### config.mk
export PLATFORM = asap7
export DESIGN_NAME = pio_cmd_responder_flat
export DESIGN_NICKNAME = d
export VERILOG_FILES = /design/src/rtl/pio_cmd_responder_if.sv /design/src/rtl/pio_cmd_responder.sv /design/src/flat_wrapper.sv
export SDC_FILE = /design/constraint.sdc
export NUM_CORES = 1
export LEC_CHECK = 0
export BUFFER_PORTS_ARGS = -buffer_cell BUFx2_ASAP7_75t_R
export CAP_MARGIN = 20
export CELL_PAD_IN_SITES_DETAIL_PLACEMENT = 1
export CELL_PAD_IN_SITES_GLOBAL_PLACEMENT = 2
export CORE_MARGIN = 2
export CORE_UTILIZATION = 37
export CORNER = TC
export DETAILED_ROUTE_END_ITERATION = 8
export PLACE_DENSITY = 0.8
export RECOVER_POWER = 25
export SETUP_SLACK_MARGIN = 50.0
export SLEW_MARGIN = 5
export SYNTH_ARGS = -nofsm -noshare
export SYNTH_HDL_FRONTEND = slang
export SYNTH_SLANG_ARGS = --single-unit
### constraint.sdc
# times in ps, capacitances in fF
create_clock -name clk -period 355 [get_ports clk]
set_input_delay 35.5 -clock clk [delete_from_list [all_inputs] [get_ports clk]]
set_output_delay 35.5 -clock clk [all_outputs]
set_load 1 [all_outputs]
### src/rtl/pio_cmd_responder_if.sv
// HPS PIO command/status words plus the command/response handshake to the coprocessor core.
// The responder uses the slave view; the HPS/core side uses the master view.
interface pio_cmd_responder_if;
  logic [31:0] data_in;
  logic [31:0] data_out;
  logic        cmd_valid;
  logic        cmd_ready;
  logic [3:0]  cmd_opcode;
  logic [10:0] cmd_addr;
  logic [15:0] cmd_data;
  logic        rsp_valid;
  logic [15:0] rsp_data;
  logic        rsp_error;

  modport slave (
    input  data_in, cmd_ready, rsp_valid, rsp_data, rsp_error,
    output data_out, cmd_valid, cmd_opcode, cmd_addr, cmd_data
  );

  modport master (
    output data_in, cmd_ready, rsp_valid, rsp_data, rsp_error,
    input  data_out, cmd_valid, cmd_opcode, cmd_addr, cmd_data
  );
endinterface

### src/rtl/pio_cmd_responder.sv
// Bridges an HPS PIO command word to a valid/ready coprocessor command and reports
// completion, error, timeout and overrun back through a sticky status word.
module pio_cmd_responder #(
  parameter int TIMEOUT_CYCLES = 1024
) (
  input logic                clk,
  input logic                reset,
  pio_cmd_responder_if.slave bus
);

  typedef enum logic [1:0] {IDLE, ISSUE, WAIT} state_t;

  localparam logic [15:0] TMO_LAST = 16'(TIMEOUT_CYCLES - 1);

  state_t      state;
  logic [31:0] in_q;
  logic        start_prev;
  logic        armed;
  logic [15:0] tmo_cnt;

  logic        cmd_valid_q;
  logic [3:0]  cmd_opcode_q;
  logic [10:0] cmd_addr_q;
  logic [15:0] cmd_data_q;

  logic        done_q;
  logic        busy_q;
  logic        error_q;
  logic        timeout_q;
  logic        overrun_q;
  logic [3:0]  op_echo_q;
  logic [15:0] result_q;

  logic start_edge;
  assign start_edge = in_q[31] & ~start_prev;

  always_ff @(posedge clk or posedge reset) begin
    if (reset) begin
      state        <= IDLE;
      in_q         <= '0;
      start_prev   <= 1'b0;
      armed        <= 1'b0;
      tmo_cnt      <= '0;
      cmd_valid_q  <= 1'b0;
      cmd_opcode_q <= '0;
      cmd_addr_q   <= '0;
      cmd_data_q   <= '0;
      done_q       <= 1'b0;
      busy_q       <= 1'b0;
      error_q      <= 1'b0;
      timeout_q    <= 1'b0;
      overrun_q    <= 1'b0;
      op_echo_q    <= '0;
      result_q     <= '0;
    end else begin
      in_q  <= bus.data_in;
      // First cycle after reset loads start_prev from the raw input so a start
      // held high through release is not mistaken for a new edge.
      start_prev <= armed ? in_q[31] : bus.data_in[31];
      armed      <= 1'b1;

      case (state)
        IDLE: begin
          if (start_edge) begin
            op_echo_q <= in_q[30:27];
            timeout_q <= 1'b0;
            overrun_q <= 1'b0;
            result_q  <= '0;
            if (!in_q[30]) begin
              cmd_opcode_q <= in_q[30:27];
              cmd_addr_q   <= in_q[26:16];
              cmd_data_q   <= in_q[15:0];
              cmd_valid_q  <= 1'b1;
              busy_q       <= 1'b1;
              done_q       <= 1'b0;
              error_q      <= 1'b0;
              tmo_cnt      <= '0;
              state        <= ISSUE;
            end else begin
              done_q  <= 1'b1;
              error_q <= 1'b1;
            end
          end
        end

        ISSUE, WAIT: begin
          if (start_edge) begin
            overrun_q <= 1'b1;
          end
          // A response arriving on the final allowed cycle still completes normally.
          if (state == WAIT && bus.rsp_valid) begin
            result_q <= bus.rsp_data;
            error_q  <= bus.rsp_error;
            done_q   <= 1'b1;
            busy_q   <= 1'b0;
            state    <= IDLE;
          end else if (tmo_cnt == TMO_LAST) begin
            cmd_valid_q <= 1'b0;
            busy_q      <= 1'b0;
            done_q      <= 1'b1;
            error_q     <= 1'b1;
            timeout_q   <= 1'b1;
            result_q    <= '0;
            state       <= IDLE;
          end else begin
            tmo_cnt <= tmo_cnt + 16'd1;
            if (state == ISSUE && bus.cmd_ready) begin
              cmd_valid_q <= 1'b0;
              state       <= WAIT;
            end
          end
        end

        default: state <= IDLE;
      endcase
    end
  end

  assign bus.cmd_valid  = cmd_valid_q;
  assign bus.cmd_opcode = cmd_opcode_q;
  assign bus.cmd_addr   = cmd_addr_q;
  assign bus.cmd_data   = cmd_data_q;
  assign bus.data_out   = {done_q, busy_q, error_q, timeout_q, overrun_q,
                           op_echo_q, 7'd0, result_q};

endmodule

### src/flat_wrapper.sv
// flat-port wrapper written by rule: the top's interface ports become plain ports
module pio_cmd_responder_flat 
#(
  parameter int TIMEOUT_CYCLES = 1024
)
  (clk, reset, bus_data_in, bus_cmd_ready, bus_rsp_valid, bus_rsp_data, bus_rsp_error, bus_data_out, bus_cmd_valid, bus_cmd_opcode, bus_cmd_addr, bus_cmd_data);
  pio_cmd_responder_if bus_i ();
  input logic clk;
  input logic reset;
  input wire logic [$bits(bus_i.data_in)-1:0] bus_data_in;
  input wire logic [$bits(bus_i.cmd_ready)-1:0] bus_cmd_ready;
  input wire logic [$bits(bus_i.rsp_valid)-1:0] bus_rsp_valid;
  input wire logic [$bits(bus_i.rsp_data)-1:0] bus_rsp_data;
  input wire logic [$bits(bus_i.rsp_error)-1:0] bus_rsp_error;
  output wire logic [$bits(bus_i.data_out)-1:0] bus_data_out;
  output wire logic [$bits(bus_i.cmd_valid)-1:0] bus_cmd_valid;
  output wire logic [$bits(bus_i.cmd_opcode)-1:0] bus_cmd_opcode;
  output wire logic [$bits(bus_i.cmd_addr)-1:0] bus_cmd_addr;
  output wire logic [$bits(bus_i.cmd_data)-1:0] bus_cmd_data;
  assign bus_i.data_in = bus_data_in;
  assign bus_i.cmd_ready = bus_cmd_ready;
  assign bus_i.rsp_valid = bus_rsp_valid;
  assign bus_i.rsp_data = bus_rsp_data;
  assign bus_i.rsp_error = bus_rsp_error;
  assign bus_data_out = bus_i.data_out;
  assign bus_cmd_valid = bus_i.cmd_valid;
  assign bus_cmd_opcode = bus_i.cmd_opcode;
  assign bus_cmd_addr = bus_i.cmd_addr;
  assign bus_cmd_data = bus_i.cmd_data;
  pio_cmd_responder #(.TIMEOUT_CYCLES(TIMEOUT_CYCLES)) u_core (.clk(clk), .reset(reset), .bus(bus_i));
endmodule
==> results of run 1 <==
==> worst reg2reg max path: stages, from the launching register on <==
cell and delay (ps):
DFFASRHQNx1 91, XOR2x2 45, AND5x1 50, OR4x1 46
OR3x1 27, AND3x1 25
==> per-stage QoR <==
stage,worst slack [ps],hold WS (ps),area (sq um),utilization
after floorplan,51.7,25.1,71.4,-
after global placement,35.9,41.0,81.1,0.460
after detailed placement,33.7,41.0,81.1,0.460
after CTS,50.3,6.92,93.5,0.530
after global routing,47.0,5.23,93.8,0.532
final,54.9,9.61,93.8,0.532
==> cell usage after synthesis (3+ instances only) <==
| cell | n | share of area |
|---|---|---|
| BUFx3 | 4 | 0.0053 |
| AO22x1 | 7 | 0.014 |
| AO21x1 | 10 | 0.013 |
| OA21x2 | 37 | 0.057 |
| OR2x2 | 3 | 0.0040 |
| BUFx2 | 20 | 0.022 |
| AND2x2 | 9 | 0.012 |
| INVx1 | 68 | 0.045 |
| OA211x2 | 4 | 0.0070 |
| NOR2x1 | 10 | 0.013 |
| DFFASRHQNx1 | 108 | 0.62 |
| NOR3x1 | 4 | 0.0097 |
| OR3x1 | 11 | 0.014 |
| AOI21x1 | 5 | 0.0088 |
| AO22x2 | 10 | 0.022 |
| OR4x1 | 8 | 0.012 |
| XOR2x2 | 3 | 0.0072 |
| AND3x1 | 9 | 0.012 |
| OAI21x1 | 11 | 0.019 |
| NAND2x1 | 36 | 0.047 |
==> power groups by stage <==
stage | clock network, uW | registers, uW | logic [uW]
global route | 217 | 506 | 676
detailed placement | 0 | 516 | 590
floorplan | 0 | 505 | 446
global placement | 0 | 514 | 582
finish | 201 | 500 | 637
CTS | 205 | 500 | 630
==> metal layers <==
layer | GRT usage | vias to the layer above | share of wire
M3 | 0.138 | 231 | 0.49
M6 | 0 | 0 | 0
M2 | 0.146 | 2764 | 0.38
M5 | 0.0241 | 0 | 0.044
M7 | 0 | - | 0
M4 | 0.0256 | 67 | 0.080
M1 | - | 1865 | -
==> registers in the layout (all words and copies together), names as in the netlist, 2 cells and up <==
name                   count
u_core.bus.cmd_addr       11
u_core.bus.cmd_data       16
u_core.bus.cmd_opcode      3
u_core.in_q               32
u_core.op_echo_q           4
u_core.result_q           16
u_core.state               2
u_core.tmo_cnt            16
==> worst min-delay path by stage <==
stage / from / to
CTS: bus_cmd_ready / u_core.state[0]
detailed placement: bus_data_in[26] / u_core.in_q[26]
global route: bus_cmd_ready / u_core.state[0]
finish: bus_cmd_ready / u_core.state[0]
global placement: bus_data_in[17] / u_core.in_q[17]
floorplan: bus_data_in[0] / u_core.in_q[0]
==> cell type report <==
type                       count  area [sq um]
inverter                      68          2.97
fill                        1272          82.7
clock inverter                 5         0.933
clock buffer                  11          1.27
multi-input combinational    191          20.3
tie                          117          5.12
sequential                   108          40.9
timing repair buffer         259          19.4
tap                           98          2.86
==> repair_timing <==
item,4_1_cts,5_1_grt
resized for setup,0,2
endpoints found under the setup margin,51,26
pin swaps,2,9
endpoints found under the hold margin,86,0
hold buffers,131,0
setup buffers,6,3
==> logic make-up (layout without fill, tap and decap cells) <==
kind of cell              count (synthesis)  count (layout)
AOI/OAI and AO/OA                        90              90
and+or+nand+nor                          97              97
xor gates and xnor gates                  4               4
other                                     2             117
DFF                                     108             108
buffers and inverters                    95             343
==> metrics.md, run 1 <==
| Metric | Value |
|---|---|
| XOR/XNOR share of the synthesized area | `0.00966` |
| CTS Buf Count | `9` |
| Vias in the first global route | `4894` |
| Final Cycle Share | `0.845` |
| Worst path buffer plus inverter count | `0` |
| RSZ-0062 raised after global routing | `yes` |
| Max Freq | `3.33 GHz` |
| Internal power | `839 uW` |
| Global placement routability congestion | `0.550` |
| Failing checks | `max-slew violations` |
| Syn_area_per_cell | `0.168 sq um` |
| Net Sw Frac | `0.372` |
| Grt ovf | `0` |
| Fin. Hold Viols | `0` |
| Core box area | `176 sq um` |
| Data required, critical path | `405 ps` |
| Synthesized-area fraction occupied by adder cells | `0` |
| M3 routed WL | `810 um` |
| Post-route ant nets | `0` |
| Drc violations | `0` |
| I/O pins | `117` |
| Seq cells post-synth | `108` |
| Leakage power | `0.0619 uW` |
| R2r endpoint | `u_core.tmo_cnt[12]` |
| Vias | `4927` |
| CTS tree | `done` |
| Crit path from | `u_core.state[0]` |
| WHS Path Cells | `4` |
| Setup crit end | `u_core.tmo_cnt[12]` |
| Synthesized cell area | `66.4 sq um` |
| Clock Tree Buf Depth | `2` |
| VDD IR max | `3.34 mV` |
| Clock power share | `0.150` |
| CTS root buf | `BUFx4` |
| Register-to-register setup slack | `55 ps` |
| GR Util All Layers | `0.0683` |
| Share of synthesized registers carrying an async set or reset | `1.00` |
| Non-Filler Instances | `857` |
| Simple-Gate Fraction of Synth Area | `0.137` |
| Flop pwr share | `0.374` |
| Most frequent cells in the layout | `239 x BUFx2, 109 x TIEHIx1, 108 x DFFASRHQNx1` |
| Clock sinks | `108` |
| # Max-Cap Violations | `0` |
| Netlist cell types | `35` |
| Critical Path AT | `351 ps` |
| Hpwl dp | `1130 um` |
| Die Width | `17.4 um` |
| Slowest CP cell | `DFFASRHQNx1` |
| Clock Latency Late Sink | `69 ps` |
| CP Launch Type | `flop` |
| First-pass GRT wire length | `2650 um` |
| Slew HR | `-0.305` |
| Initial DRC count | `97` |
| Drt first pass iters | `4` |
| Drt wl/cell | `1.93 um` |
| # rows | `49` |
| Slew Viols, Final | `49` |
| Vias per Instance | `5.75` |
| Comb pwr share | `0.476` |
| Final setup TNS | `0 ps` |
| Commonest non-fill, non-tap cell in the layout | `BUFx2` |
| R2r startpoint | `u_core.state[0]` |
| DIE AREA | `303 sq um` |
| CP Capture Type | `flop` |
| Switch Pwr | `498 uW` |
| N_diodes | `0` |
| Height of the die | `17.4 um` |
| Main combinational cell family by area after synthesis | `compound AO/OA/AOI/OAI gates` |
| Clock slew at reported path FFs | `31 ps` |
| Worst-path cell chain | `XOR2x2 -> AND5x1 -> OR4x1 -> OR3x1 -> AND3x1` |
| Yosys Warn Count | `1` |
| Initial core utilization | `0.376` |
| Most common flop cell mapped by yosys | `DFFASRHQNx1` |
| Area Overhead vs Synth | `41.3%` |
| Total Power Consumption | `1340 uW` |
| Stages on worst setup path | `5` |
| Crit path kind | `flop to flop` |
| DRT M2 WL | `635 um` |
| Worst Tran Pin Value | `418 ps` |
| Final clock skew | `5.83 ps` |
| Critical Path Max Stage Delay | `91 ps` |
| HP Class | `input pin to flop` |
| Final wirelength | `1650 um` |
| Register area share after synthesis | `0.617` |
| Mapped Cells | `396` |
| Share of layout cells above drive strength 1 | `0.457` |
| Final nets | `807` |
| CTS HTree Levels | `3` |
| Fin crit period | `300 ps` |
| IO Port Bufs | `108` |
| Largest net degree at the start of global routing | `49` |
| Top Family by Delay on Critical Path | `simple AND/OR/NAND/NOR gates` |
| Status | `finished with violations` |
| Worst Reg-to-Reg Cells | `5` |
| CP Max Fanout | `7` |
| DR WL M4 | `132 um` |
| Placed cell count | `701` |
| Final setup vio count | `0` |
| Power per cell area | `14300 nW/um^2` |
| Area fraction in compound gates after synthesis | `0.157` |
No activity file was read; power rests on OpenSTA's default activity.
==> run 2, diff against run 1 <==
--- a/config.mk
+++ b/config.mk
@@ -10,10 +10,10 @@
 export CELL_PAD_IN_SITES_DETAIL_PLACEMENT = 1
 export CELL_PAD_IN_SITES_GLOBAL_PLACEMENT = 2
 export CORE_MARGIN = 2
-export CORE_UTILIZATION = 37
+export CORE_UTILIZATION = 34
 export CORNER = TC
 export DETAILED_ROUTE_END_ITERATION = 8
-export PLACE_DENSITY = 0.8
+export PLACE_DENSITY = 0.77
 export RECOVER_POWER = 25
 export SETUP_SLACK_MARGIN = 50.0
 export SLEW_MARGIN = 5
==> constraint.sdc (replaced) <==
# times in ps, capacitances in fF
create_clock -name clk -period 255 [get_ports clk]
set_input_delay 25.5 -clock clk [delete_from_list [all_inputs] [get_ports clk]]
set_output_delay 25.5 -clock clk [all_outputs]
set_load 1 [all_outputs]
==> run 2 against run 1 <==
Net effect:
- the flow finishes with violations (max-slew violations, negative setup slack)
- clock power grew 43%
- clock skew shrank 0.57 ps
- setup slack lost 86 ps
- total power grew 63%
- critical endpoint is now u_core.tmo_cnt[0]
- largest power group unchanged
==> metrics.md, run 2 (synthesis gave the netlist of run 1 again) <==
| Metric | Value |
|---|---|
| WHS Path Cells | `4` |
| GR Util All Layers | `0.0690` |
| Leakage power | `0.0779 uW` |
| IO Port Bufs | `108` |
| Fin crit period | `286 ps` |
| Crit path kind | `flop to flop` |
| Net Sw Frac | `0.352` |
| RSZ-0062 raised after global routing | `yes` |
| CTS tree | `done` |
| Drt first pass iters | `4` |
| DIE AREA | `323 sq um` |
| I/O pins | `117` |
| Worst Reg-to-Reg Cells | `8` |
| R2r startpoint | `u_core.tmo_cnt[7]` |
| Critical Path AT | `336 ps` |
| Largest net degree at the start of global routing | `36` |
| Clock sinks | `108` |
| Power per cell area | `21000 nW/um^2` |
| Fin. Hold Viols | `0` |
| Final clock skew | `5.26 ps` |
| CTS HTree Levels | `3` |
| Vias per Instance | `5.69` |
| Global placement routability congestion | `0.565` |
| Flop pwr share | `0.315` |
| Final setup vio count | `69` |
| Final nets | `888` |
| Initial DRC count | `107` |
| Post-route ant nets | `0` |
| Slew Viols, Final | `17` |
| N_diodes | `0` |
| Failing checks | `max-slew violations, negative setup slack` |
| VDD IR max | `5.73 mV` |
| CP Launch Type | `flop` |
| CTS root buf | `BUFx4` |
| Clock Tree Buf Depth | `2` |
| DRT M2 WL | `670 um` |
| Max Freq | `3.50 GHz` |
| Clock Latency Late Sink | `68 ps` |
| Vias | `5354` |
| Total Power Consumption | `2180 uW` |
| R2r endpoint | `u_core.tmo_cnt[0]` |
| CTS Buf Count | `9` |
| Final wirelength | `1830 um` |
| Drc violations | `0` |
| Internal power | `1410 uW` |
| Vias in the first global route | `5360` |
| Placed cell area | `85.3 sq um` |
| Clock power share | `0.132` |
| CP Max Fanout | `3` |
| Data required, critical path | `305 ps` |
| Status | `finished with violations` |
| Core box area | `191 sq um` |
| Biggest register | `u_core.in_q` |
| Area Overhead vs Synth | `56.2%` |
| Clock slew at reported path FFs | `31 ps` |
| Grt ovf | `0` |
| Height of the die | `18.0 um` |
| First-pass GRT wire length | `2820 um` |
| Commonest non-fill, non-tap cell in the layout | `BUFx2` |
| Hold path start | `bus_data_in[15]` |
| Worst Tran Pin Value | `322 ps` |
| Final Cycle Share | `1.12` |
| Comb pwr share | `0.553` |
| Hpwl dp | `1220 um` |
| HP Class | `input pin to flop` |
| Slew HR | `-0.00686` |
| Die Width | `18.0 um` |
| DR WL M4 | `155 um` |
| CP Capture Type | `flop` |
| Worst Hold End | `u_core.in_q[15]` |
| Max reg flops | `32` |
| # Max-Cap Violations | `0` |
| M3 routed WL | `926 um` |
| Switch Pwr | `765 uW` |
| Register-to-register setup slack | `-31 ps` |
| Initial core utilization | `0.347` |
| Share of layout cells above drive strength 1 | `0.532` |
| Most frequent cells in the layout | `254 x BUFx2, 109 x TIEHIx1, 108 x DFFASRHQNx1` |
| # rows | `51` |
| Fin area | `104 sq um` |
| Drt wl/cell | `1.94 um` |
| Setup WS post-layout | `-30.9 ps` |
run 2: cell count changes in the layout (fill, tap and decap cells not counted), sizes merged:
cell     previous run  this run
INV                71        70
BUF               270       351
CKINVDC             2         1
AND3                9        10
run 2: how the worst max path moves through the flow:
stage                                  from                 end  slack (ps)  depth (start not counted)
final                     u_core.tmo_cnt[7]   u_core.tmo_cnt[0]         -31                          8
after global routing        u_core.state[0]   u_core.tmo_cnt[1]         -37                          8
after CTS                 u_core.tmo_cnt[3]  u_core.tmo_cnt[15]         -27                          5
after detailed placement    u_core.state[0]   u_core.tmo_cnt[0]         -33                          6
after global placement      u_core.state[0]  u_core.tmo_cnt[12]         -27                          5
after floorplan           u_core.tmo_cnt[0]  u_core.tmo_cnt[15]         -40                          5
run 2: critical path: stages, from the launching register on:
cell and delay, ps:
DFFASRHQNx1 66, OR4x1 50, BUFx3 26, NOR2x1 16, BUFx3 23, AOI211x1 29
BUFx3 31, NOR2x1 11, AO21x1 17
run 2: final cells by class:
type | instances | area, sq um
clock buffers | 12 | 1.47
repair buffers | 339 | 28.1
flip-flops and latches | 108 | 40.9
well taps | 102 | 2.97
clock inverters | 3 | 0.554
fillers | 1366 | 87.4
multi-input cells | 192 | 21.5
tie cells | 117 | 5.12
inverters | 68 | 3.02
run 2: layer usage:
layer  GRT usage  up-vias  part of all wire
M3         0.149      268              0.51
M7             0        -                 0
M1             -     2027                 -
M6             0        0                 0
M5        0.0236        0             0.042
M4        0.0248       65             0.085
M2         0.138     2994              0.37
run 2: what timing repair did:
action                                  CTS  global route
setup buffers                            19             8
gates cloned                              5             0
endpoints found under the setup margin   74            83
resized for setup                        38            14
hold endpoints to repair                 83            10
hold buffers                            139            10
pin swaps                                31            20
run 2: power groups by stage:
stage	registers, uW	clock network [uW]	logic [uW]
floorplan	703	0	699
finish	686	287	1200
global placement	704	0	924
CTS	688	292	1150
global route	694	308	1260
detailed placement	707	0	937
run 2: through the flow:
stage,TNS (ps),utilization,setup slack (ps),cells,hold WS [ps]
after detailed placement,-1094,0.446,-33.0,745,31.0
after global placement,-850,0.446,-27.3,745,30.9
after global routing,-1321,0.543,-37.5,941,-2.02
final,-868,0.543,-30.9,941,4.54
after CTS,-594,0.532,-27.1,923,0.0829
after floorplan,-541,-,-39.6,511,15.1
==> run 3, diff against run 2 <==
--- a/config.mk
+++ b/config.mk
@@ -7,13 +7,13 @@
 export LEC_CHECK = 0
 export BUFFER_PORTS_ARGS = -buffer_cell BUFx2_ASAP7_75t_R
 export CAP_MARGIN = 20
-export CELL_PAD_IN_SITES_DETAIL_PLACEMENT = 1
-export CELL_PAD_IN_SITES_GLOBAL_PLACEMENT = 2
+export CELL_PAD_IN_SITES_DETAIL_PLACEMENT = 0
+export CELL_PAD_IN_SITES_GLOBAL_PLACEMENT = 1
 export CORE_MARGIN = 2
-export CORE_UTILIZATION = 34
+export CORE_UTILIZATION = 40
 export CORNER = TC
 export DETAILED_ROUTE_END_ITERATION = 8
-export PLACE_DENSITY = 0.77
+export PLACE_DENSITY = 0.76
 export RECOVER_POWER = 25
 export SETUP_SLACK_MARGIN = 50.0
 export SLEW_MARGIN = 5
==> run 3 against run 2 <==
Net effect:
- the run still ends with max-slew violations, negative setup slack unresolved
- maximum frequency grew 0.56%
- total power fell by 0.65%
- setup slack improved by 1.6 ps
- via count is 2.4% lower
- worst hold slack got worse by 0.51 ps
- clock-buffer cell count unchanged
- critical path type unchanged
- largest power group unchanged
==> metrics.md, run 3 (synthesis gave the netlist of run 1 again) <==
| Metric | Value |
|---|---|
| CTS tree | `done` |
| Final clock skew | `4.98 ps` |
| Vias | `5226` |
| Top Family by Delay on Critical Path | `simple AND/OR/NAND/NOR gates` |
| Most frequent cells in the layout | `248 x BUFx2, 109 x TIEHIx1, 108 x DFFASRHQNx1` |
| RSZ-0062 raised after global routing | `yes` |
| Setup WS post-layout | `-29.3 ps` |
| Grt ovf | `0` |
| Worst Hold End | `u_core.in_q[24]` |
| Placed cell count | `737` |
| Area Overhead vs Synth | `55.0%` |
| Post-route ant nets | `0` |
| CP Capture Type | `flop` |
| Final Util | `0.634` |
| Critical Path Max Stage Delay | `86 ps` |
| Internal power | `1390 uW` |
| Crit path kind | `flop to flop` |
| Routing usage on M3 | `0.143` |
| Core box area | `162 sq um` |
| M2 Usage GRT | `0.144` |
| Non-Filler Instances | `925` |
| N_diodes | `0` |
| Drc violations | `0` |
| Clock Latency Late Sink | `68 ps` |
| Clock slew at reported path FFs | `32 ps` |
| Slowest CP cell | `DFFASRHQNx1` |
| Failing checks | `max-slew violations, negative setup slack` |
| CTS HTree Levels | `3` |
| CTS Buf Count | `9` |
| Height of the die | `16.9 um` |
| Die Width | `16.9 um` |
| Hpwl dp | `1100 um` |
| Status | `finished with violations` |
| Max reg flops | `32` |
| Max Freq | `3.52 GHz` |
| R2r endpoint | `u_core.tmo_cnt[9]` |
| Clock Tree Buf Depth | `2` |
| Clock power share | `0.122` |
| Largest net degree at the start of global routing | `41` |
| Drt first pass iters | `3` |
| Routing usage on M4 | `0.0264` |
| Vias per Instance | `5.65` |
| # Max-Cap Violations | `0` |
| Final Cycle Share | `1.12` |
| First-pass GRT wire length | `2560 um` |
| Initial core utilization | `0.409` |
| Power per cell area | `21000 nW/um^2` |
| Slew Viols, Final | `41` |
| Fin area | `103 sq um` |
| Worst path buffer plus inverter count | `0` |
| Slew HR | `-0.0972` |
| Fin crit period | `284 ps` |
| Flop pwr share | `0.319` |
| Final setup vio count | `69` |
| Worst Reg-to-Reg Cells | `5` |
| CP Launch Type | `flop` |
| Placed cell area | `84.9 sq um` |
| Most Crowded Layer GR | `M2` |
| VDD IR max | `6.54 mV` |
| Net Sw Frac | `0.355` |
| Critical Path AT | `335 ps` |
| WHS Path Cells | `4` |
| Clock sinks | `108` |
| Hold path start | `bus_data_in[24]` |
| # rows | `47` |
| Final nets | `879` |
| Vias in the first global route | `5145` |
| I/O pins | `117` |
| R2r startpoint | `u_core.state[1]` |
| Share of layout cells above drive strength 1 | `0.537` |
| Biggest register | `u_core.in_q` |
| Global placement routability congestion | `0.578` |
| Switch Pwr | `766 uW` |
| CTS root buf | `BUFx4` |
| DIE AREA | `285 sq um` |
| Total Power Consumption | `2160 uW` |
| HP Class | `input pin to flop` |
| CP Max Fanout | `6` |
| Fin. Hold Viols | `0` |
| Worst Tran Pin Value | `351 ps` |
| Register-to-register setup slack | `-29 ps` |
| Final wirelength | `1600 um` |
| GR Util All Layers | `0.0694` |
| IO Port Bufs | `108` |
| Drt wl/cell | `1.73 um` |
| Pre-CTS setup slack | `-32.7 ps` |
| Commonest non-fill, non-tap cell in the layout | `BUFx2` |
| Data required, critical path | `306 ps` |
| Initial DRC count | `102` |
| Worst-path cell chain | `AND2x4 -> OA31x2 -> OR5x1 -> XOR2x2 -> AND2x2` |
| Leakage power | `0.0773 uW` |
| Comb pwr share | `0.559` |
## run 3: metrics by stage
stage	hold WS [ps]	TNS [ps]
floorplan	15.1	-541
global placement	30.9	-904
detailed placement	31.0	-1007
CTS	1.03	-1102
global route	0.253	-1778
finish	4.03	-1261
## run 3: cell type report
type | count | area (sq um)
clock buffers | 12 | 1.24
clock inverters | 4 | 0.408
fillers | 818 | 59.5
inverters | 68 | 2.99
multi-input cells | 194 | 22.3
flip-flops and latches | 108 | 40.9
well taps | 94 | 2.74
tie cells | 117 | 5.12
repair buffers | 328 | 27.1
## run 3: worst reg2reg max path: stages (launching register included)
cell and delay, ps:
DFFASRHQNx1 86, AND2x4 32, OA31x2 35, OR5x1 59
XOR2x2 38, AND2x2 19
## run 3: how the worst max path moves through the flow
stage	start	slack, ps	cells past startpoint	to
3_5_place_dp	u_core.state[1]	-33	5	u_core.tmo_cnt[15]
4_1_cts	u_core.tmo_cnt[3]	-30	5	u_core.tmo_cnt[15]
2_1_floorplan	u_core.tmo_cnt[0]	-40	5	u_core.tmo_cnt[15]
3_3_place_gp	u_core.state[1]	-29	5	u_core.tmo_cnt[15]
5_1_grt	u_core.state[1]	-34	8	u_core.bus.cmd_data[3]
6_report	u_core.state[1]	-29	5	u_core.tmo_cnt[9]
## run 3: routing by layer
metal / vias up / wire length (um)
M7: - / 0
M6: 0 / 0
M5: 0 / 73
M4: 68 / 165
M3: 282 / 799
M2: 2863 / 566
M1: 2013 / -
## run 3: repair_timing
action                                  4_1_cts  5_1_grt
endpoints found under the hold margin        87        5
endpoints found under the setup margin       74       81
pin swaps                                    30       16
hold buffers                                133        5
setup buffers                                14       12
resized for setup                            43       19
cloned                                        8        0
## run 3: power by group through the flow
stage               Clock [uW]  Combinational, uW  Sequential [uW]
floorplan                    0                699              703
global placement             0                907              705
detailed placement           0                915              707
CTS                        269               1130              692
global route               283               1270              698
finish                     263               1210              690
